`config.mk`:
```
export PLATFORM = ihp-sg13g2
export DESIGN_NAME = pll_cfg_master
export DESIGN_NICKNAME = d
export VERILOG_FILES = /design/src/rtl/pll_cfg_pkg.sv /design/src/rtl/pll_cfg_timeout.sv /design/src/rtl/pll_cfg_master.sv
export SDC_FILE = /design/constraint.sdc
export NUM_CORES = 1
export LEC_CHECK = 0
export CORE_MARGIN = 25
export CORE_UTILIZATION = 55
export DETAILED_ROUTE_END_ITERATION = 6
export DONT_BUFFER_PORTS = 1
export PLACE_DENSITY_LB_ADDON = 0.1
export REMOVE_ABC_BUFFERS = 1
export SLEW_MARGIN = 20
export SYNTH_ARGS = -nofsm -noshare
export SYNTH_HDL_FRONTEND = slang
export SYNTH_SLANG_ARGS = --single-unit
```
`constraint.sdc`:
```
create_clock -name CLK -period 1.4 [get_ports CLK]
set_input_delay 0.21 -clock CLK [delete_from_list [all_inputs] [get_ports CLK]]
set_output_delay 0.21 -clock CLK [all_outputs]
set_load 0.02 [all_outputs]
```
`src/rtl/pll_cfg_pkg.sv`:
```
// Shared types and constants for the PLL dynamic-configuration bus master.
package pll_cfg_pkg;

  typedef enum logic [3:0] {
    ST_IDLE,
    ST_RD_REQ,
    ST_RD_WAIT,
    ST_MERGE,
    ST_WR_REQ,
    ST_WR_WAIT,
    ST_RST_PULSE,
    ST_LOCK_WAIT,
    ST_RESP
  } state_t;

  localparam logic [4:0] ADDR_CLKI_DIV  = 5'h00;
  localparam logic [4:0] ADDR_CLKFB_DIV = 5'h01;
  localparam logic [4:0] ADDR_CLKOP_DIV = 5'h02;
  localparam logic [4:0] ADDR_TRIM      = 5'h04;

  localparam logic [7:0] FULL_MASK = 8'hFF;

  function automatic logic [7:0] merge_bits(input logic [7:0] rd,
                                            input logic [7:0] wd,
                                            input logic [7:0] mask);
    return (rd & ~mask) | (wd & mask);
  endfunction

endpackage

```
`src/rtl/pll_cfg_timeout.sv`:
```
// Loadable down-counter that saturates at zero; expired while the count is zero.
module pll_cfg_timeout (
  input  logic       i_clk,
  input  logic       i_rst_n,
  input  logic       i_load,
  input  logic [7:0] i_load_val,
  output logic       o_expired
);

  logic [7:0] r_cnt;

  always_ff @(posedge i_clk or negedge i_rst_n) begin
    if (!i_rst_n) begin
      r_cnt <= 8'd0;
    end else if (i_load) begin
      r_cnt <= i_load_val;
    end else if (r_cnt != 8'd0) begin
      r_cnt <= r_cnt - 8'd1;
    end
  end

  assign o_expired = (r_cnt == 8'd0);

endmodule

```
`src/rtl/pll_cfg_master.sv`:
```
// Sequences single read / write / masked RMW commands onto the EHXPLLJ
// configuration bus, with optional PLLRST pulse and LOCK wait after a write.
module pll_cfg_master
  import pll_cfg_pkg::*;
#(
  parameter int unsigned TIMEOUT_CYC = 255,
  parameter int unsigned RST_CYC     = 4
) (
  input  logic       CLK,
  input  logic       RST_N,
  input  logic       CMD_VALID,
  output logic       CMD_READY,
  input  logic       CMD_WE,
  input  logic [4:0] CMD_ADDR,
  input  logic [7:0] CMD_WDATA,
  input  logic [7:0] CMD_MASK,
  input  logic       CMD_RST,
  output logic       RSP_VALID,
  output logic [7:0] RSP_RDATA,
  output logic       RSP_ERR,
  output logic       PLLSTB,
  output logic       PLLWE,
  output logic [4:0] PLLADDR,
  output logic [7:0] PLLDATI,
  input  logic [7:0] PLLDATO,
  input  logic       PLLACK,
  output logic       PLLRST,
  input  logic       LOCK
);

  // The timer counts down from N-1 so a wait window spans exactly N cycles.
  localparam logic [7:0] TMO_LOAD = 8'(TIMEOUT_CYC - 1);
  localparam logic [7:0] RST_LOAD = 8'(RST_CYC - 1);

  state_t     r_state;
  state_t     w_state_nxt;
  logic       w_tmr_load;
  logic [7:0] w_tmr_val;
  logic       w_expired;
  logic       w_cap;
  logic       w_tmo;
  logic       w_accept;

  logic       r_we;
  logic       r_rst;
  logic [7:0] r_wdata;
  logic [7:0] r_mask;
  logic [7:0] r_rd;
  logic       r_stb;
  logic       r_plwe;
  logic [4:0] r_addr;
  logic [7:0] r_dati;
  logic       r_pllrst;
  logic [7:0] r_rsp_rdata;
  logic       r_rsp_err;
  logic       r_lock_s1;
  logic       r_lock_s2;

  pll_cfg_timeout u_timer (
    .i_clk      (CLK),
    .i_rst_n    (RST_N),
    .i_load     (w_tmr_load),
    .i_load_val (w_tmr_val),
    .o_expired  (w_expired)
  );

  assign w_accept = (r_state == ST_IDLE) && CMD_VALID;

  always_ff @(posedge CLK or negedge RST_N) begin
    if (!RST_N) r_state <= ST_IDLE;
    else        r_state <= w_state_nxt;
  end

  always_comb begin
    w_state_nxt = r_state;
    w_tmr_load  = 1'b0;
    w_tmr_val   = TMO_LOAD;
    w_cap       = 1'b0;
    w_tmo       = 1'b0;
    case (r_state)
      ST_IDLE: begin
        if (CMD_VALID) begin
          w_tmr_load  = 1'b1;
          w_state_nxt = (!CMD_WE || CMD_MASK != FULL_MASK) ? ST_RD_REQ : ST_WR_REQ;
        end
      end
      ST_RD_REQ, ST_RD_WAIT: begin
        if (PLLACK) begin
          w_cap       = 1'b1;
          w_state_nxt = r_we ? ST_MERGE : ST_RESP;
        end else if (w_expired) begin
          w_tmo       = 1'b1;
          w_state_nxt = ST_RESP;
        end else begin
          w_state_nxt = ST_RD_WAIT;
        end
      end
      ST_MERGE: begin
        w_tmr_load  = 1'b1;
        w_state_nxt = ST_WR_REQ;
      end
      ST_WR_REQ, ST_WR_WAIT: begin
        if (PLLACK) begin
          if (r_rst) begin
            w_tmr_load  = 1'b1;
            w_tmr_val   = RST_LOAD;
            w_state_nxt = ST_RST_PULSE;
          end else begin
            w_state_nxt = ST_RESP;
          end
        end else if (w_expired) begin
          w_tmo       = 1'b1;
          w_state_nxt = ST_RESP;
        end else begin
          w_state_nxt = ST_WR_WAIT;
        end
      end
      ST_RST_PULSE: begin
        if (w_expired) begin
          w_tmr_load  = 1'b1;
          w_state_nxt = ST_LOCK_WAIT;
        end
      end
      ST_LOCK_WAIT: begin
        if (r_lock_s2) begin
          w_state_nxt = ST_RESP;
        end else if (w_expired) begin
          w_tmo       = 1'b1;
          w_state_nxt = ST_RESP;
        end
      end
      ST_RESP: w_state_nxt = ST_IDLE;
      default: w_state_nxt = ST_IDLE;
    endcase
  end

  // Bus outputs are registered from the next state so they never glitch.
  always_ff @(posedge CLK or negedge RST_N) begin
    if (!RST_N) begin
      r_stb       <= 1'b0;
      r_plwe      <= 1'b0;
      r_pllrst    <= 1'b0;
      r_addr      <= 5'd0;
      r_dati      <= 8'd0;
      r_we        <= 1'b0;
      r_rst       <= 1'b0;
      r_wdata     <= 8'd0;
      r_mask      <= 8'd0;
      r_rd        <= 8'd0;
      r_rsp_rdata <= 8'd0;
      r_rsp_err   <= 1'b0;
      r_lock_s1   <= 1'b0;
      r_lock_s2   <= 1'b0;
    end else begin
      r_lock_s1 <= LOCK;
      r_lock_s2 <= r_lock_s1;
      r_stb     <= w_state_nxt inside {ST_RD_REQ, ST_RD_WAIT, ST_WR_REQ, ST_WR_WAIT};
      r_plwe    <= w_state_nxt inside {ST_WR_REQ, ST_WR_WAIT};
      r_pllrst  <= (w_state_nxt == ST_RST_PULSE);
      if (w_accept) begin
        r_addr  <= CMD_ADDR;
        r_wdata <= CMD_WDATA;
        r_dati  <= CMD_WDATA;
        r_mask  <= CMD_MASK;
        r_we    <= CMD_WE;
        r_rst   <= CMD_RST;
        r_rd    <= 8'd0;
      end
      if (w_cap) r_rd <= PLLDATO;
      if (r_state == ST_MERGE) r_dati <= merge_bits(r_rd, r_wdata, r_mask);
      // Response fields change only on entry to RESP, so they hold between pulses.
      if (w_state_nxt == ST_RESP && r_state != ST_RESP) begin
        r_rsp_err   <= w_tmo;
        r_rsp_rdata <= w_cap ? PLLDATO : r_rd;
      end
    end
  end

  assign CMD_READY = (r_state == ST_IDLE);
  assign RSP_VALID = (r_state == ST_RESP);
  assign RSP_RDATA = r_rsp_rdata;
  assign RSP_ERR   = r_rsp_err;
  assign PLLSTB    = r_stb;
  assign PLLWE     = r_plwe;
  assign PLLADDR   = r_addr;
  assign PLLDATI   = r_dati;
  assign PLLRST    = r_pllrst;

endmodule
```
==> impl_metrics.toml <==
[clock_network]
cts_sinks = 65
cts_inserted_buffers = 17
cts_tree = "done"
cts-root-buf = "buf_4"
clk_pin_slew_worst_paths_ns = 0.03
cts_max_path_buffers = 2
cts_htree_levels = 4
clk_latency_ns = 0.33
cts_setup_buffers = 0

[critical_path]
required_ns = 1.61
setup.worst_path.class = "reg -> reg"
cp_slowest_stage_delay_ns = 0.26
critPathMaxFanout = 8
arrival_ns = 1.50
critPathSlowestCell = "dfrbpq_1"
end_kind = "flip-flop"
cp_cell_sequence = "xor2_1, a221oi_1, nand4_1, nand3_1, buf_2, mux2_1"
cp-start-kind = "flip-flop"

[placed_design]
io_buffers = 0
gp_congestion = 0.519
dpl_cell_area_um2 = 5400
place_hpwl_um = 7290
dp_cells = 258

[yosys]
synth_top_flop_cell = "dfrbpq_1"
synthXorXnorAreaFrac_pct = 1.86
synth_top_area_share_pct = 58.2
postSynthCellCount = 253
muxShareOfSynthArea_pct = 15.3
syn_area_per_cell_um2 = 21.6
yosysSeqAreaShare_pct = 58.2
synth_cell_types = 30
synth_comb_area_leader = "multiplexers"
synth_top_area_cell = "dfrbpq_1"
synth_area_leaders = "dfrbpq_1, mux2_1, nand2_1"
synth_compound_area_share_pct = 6.00
ys_warn_count = 1
synthesis.area_um2 = 5470
synth_seq_cells = 65
synth-simple-area-share_pct = 14.4

[global_routing]
grt_pass1_wl_um = 16000
gr-total-overflow = 0
antenna_found_initial = 0
track_usage_pct = 6.81
grt_pass1_vias = 2218
grt_max_degree = 55

[floorplanning]
rows = 25
die-height_um = 150
ioPinCount = 63
tapCellCount = 0
core_um2 = 9340
start_util_pct = 58.5
die_area_um2 = 22400
die_width_um = 150

[route]
ant_nets = 0
drt_iter0_drc = 187
dr_total_vias = 2089
firstDrtPassIters = 4
drc_errors = 0
drt_wl_total_um = 10700
post_drt_via_cell_ratio = 6.47
wl_per_cell_um = 33.0

[timing]
drv_fanout = 1
min_period_over_period_pct = 91.7
max_freq_mhz = 779
slew_violations = 0
rsz0062_at_grt = "no"
fin_worst_skew_ns = 0.00446
max-slew-margin-rel_pct = 87.3
worstMarginPinSlew_ns = 0.318
finalSetupViolCount = 0
min_period_ns = 1.28
hold_ws_ns = -0.0135
final-hold-violation-count = 16

[layout]
nNetsFinal = 346
drive_gt1_share_pct = 9.29
n_antenna_cell = 0
final_cells = 323
area_growth_pct = 17.4
layout_common_cells = "dfrbpq_1, mux2_1, dlygate4sd3_1, nand2_1, inv_1"
layout_commonest_cell = "dfrbpq_1"
final_cell_area_um2 = 6420

[worst_hold_path]
hp-class = "in -> async"

[job]
max_cap_viol_count = 0

[status]
failed_checks = "hold timing, fanout limit"
status = "finished with violations"

[power]
power.density_nw_per_um2 = 1130
leakage_nw = 237
ir_drop_mv = 17.8
sequential cells by signal, indices dropped and copies added, names as in the netlist:
register       count
PLLDATI            8
RSP_RDATA          8
r_mask             8
r_rd               8
r_wdata            8
u_timer.r_cnt      8
PLLADDR            5
r_state            4
PLLRST             1
PLLSTB             1
PLLWE              1
RSP_ERR            1
r_lock_s1          1
r_lock_s2          1
r_rst              1
r_we               1
final timing paths:
check	start	to	slack, ns	depth (start not counted)
worst max-delay path	r_state[0]	RSP_RDATA[6]	0.12	6
worst min-delay path	RST_N	PLLDATI[0]	-0.01	0
worst max register to register	r_state[0]	RSP_RDATA[6]	0.12	6
worst min register to register	r_lock_s1	r_lock_s2	0.20	0
max in group asynchronous	RST_N	r_rst	0.85	1
min in group CLK	CMD_WDATA[5]	PLLDATI[5]	0.03	2
area by class of cell:
| class | instances | area (µm²) |
|---|---|---|
| flip-flops and latches | 65 | 3180 |
| inverters | 4 | 21.8 |
| fillers | 405 | 2930 |
| repair buffers | 51 | 680 |
| clock inverters | 15 | 81.6 |
| clock buffers | 17 | 392 |
| multi-input cells | 171 | 2060 |
metrics by stage:
step / power (mW) / setup TNS [ns] / utilization, % / setup slack, ns / hold slack, ns
after floorplan: 5.28 / -0.0219 / - / -0.00274 / 0.184
after global placement: 5.74 / 0 / 57.8 / 0.156 / 0.186
after detailed placement: 5.77 / 0 / 57.8 / 0.114 / 0.189
after CTS: 7.26 / 0 / 66.7 / 0.110 / 0.000832
after global routing: 7.63 / 0 / 68.7 / 0.0139 / 0.0101
final: 7.25 / 0 / 68.7 / 0.116 / -0.0135
repair_timing:
action                                 4_1_cts  5_1_grt
setup endpoints to repair                    0       14
gates resized for setup                      0        2
hold buffers                                22       11
endpoints found under the hold margin       24       11
kinds of logic (layout without fill, tap and decap cells):
family                 after synthesis  in the layout
flip-flops                          65             65
AND/OR/NAND/NOR                     85             85
buffers and inverters               17             87
multiplexers                        46             46
XOR/XNOR                             7              7
AO/OA/AOI/OAI                       33             33
cells in the mapped netlist, drive strengths merged, types with 5 or more instances:
cell and number:
a22oi 11, mux2 46, nand2 27, o21ai 11
nand3 9, dfrbpq 65, nor2 6, xnor2 6
buf 13, nor2b 8, and2 11, nor3 5
nand4 5, a21oi 9
layer usage:
metal   track usage [%]  up-vias  wire, µm
Metal2             17.3      968      5590
Metal1                -     1071         -
Metal4            0.146        2       356
Metal3             10.6       48      4700
Metal5                0        -         8
critical path, delay by kind of cell (launching register included):
family | cells | cell delay [ns]
muxes | 1 | 0.19
and+or+nand+nor | 2 | 0.25
buffers and inverters | 1 | 0.17
AOI/OAI and AO/OA | 1 | 0.17
xor gates and xnor gates | 1 | 0.13
DFF | 1 | 0.26
report_power, final:
| part | internal [mW] | switching (mW) |
|---|---|---|
| clock | 0.892 | 0.552 |
| sequential | 3.60 | 0.554 |
| combinational | 0.956 | 0.704 |
| total | 5.45 | 1.81 |
(Power assumes the default switching activity.)
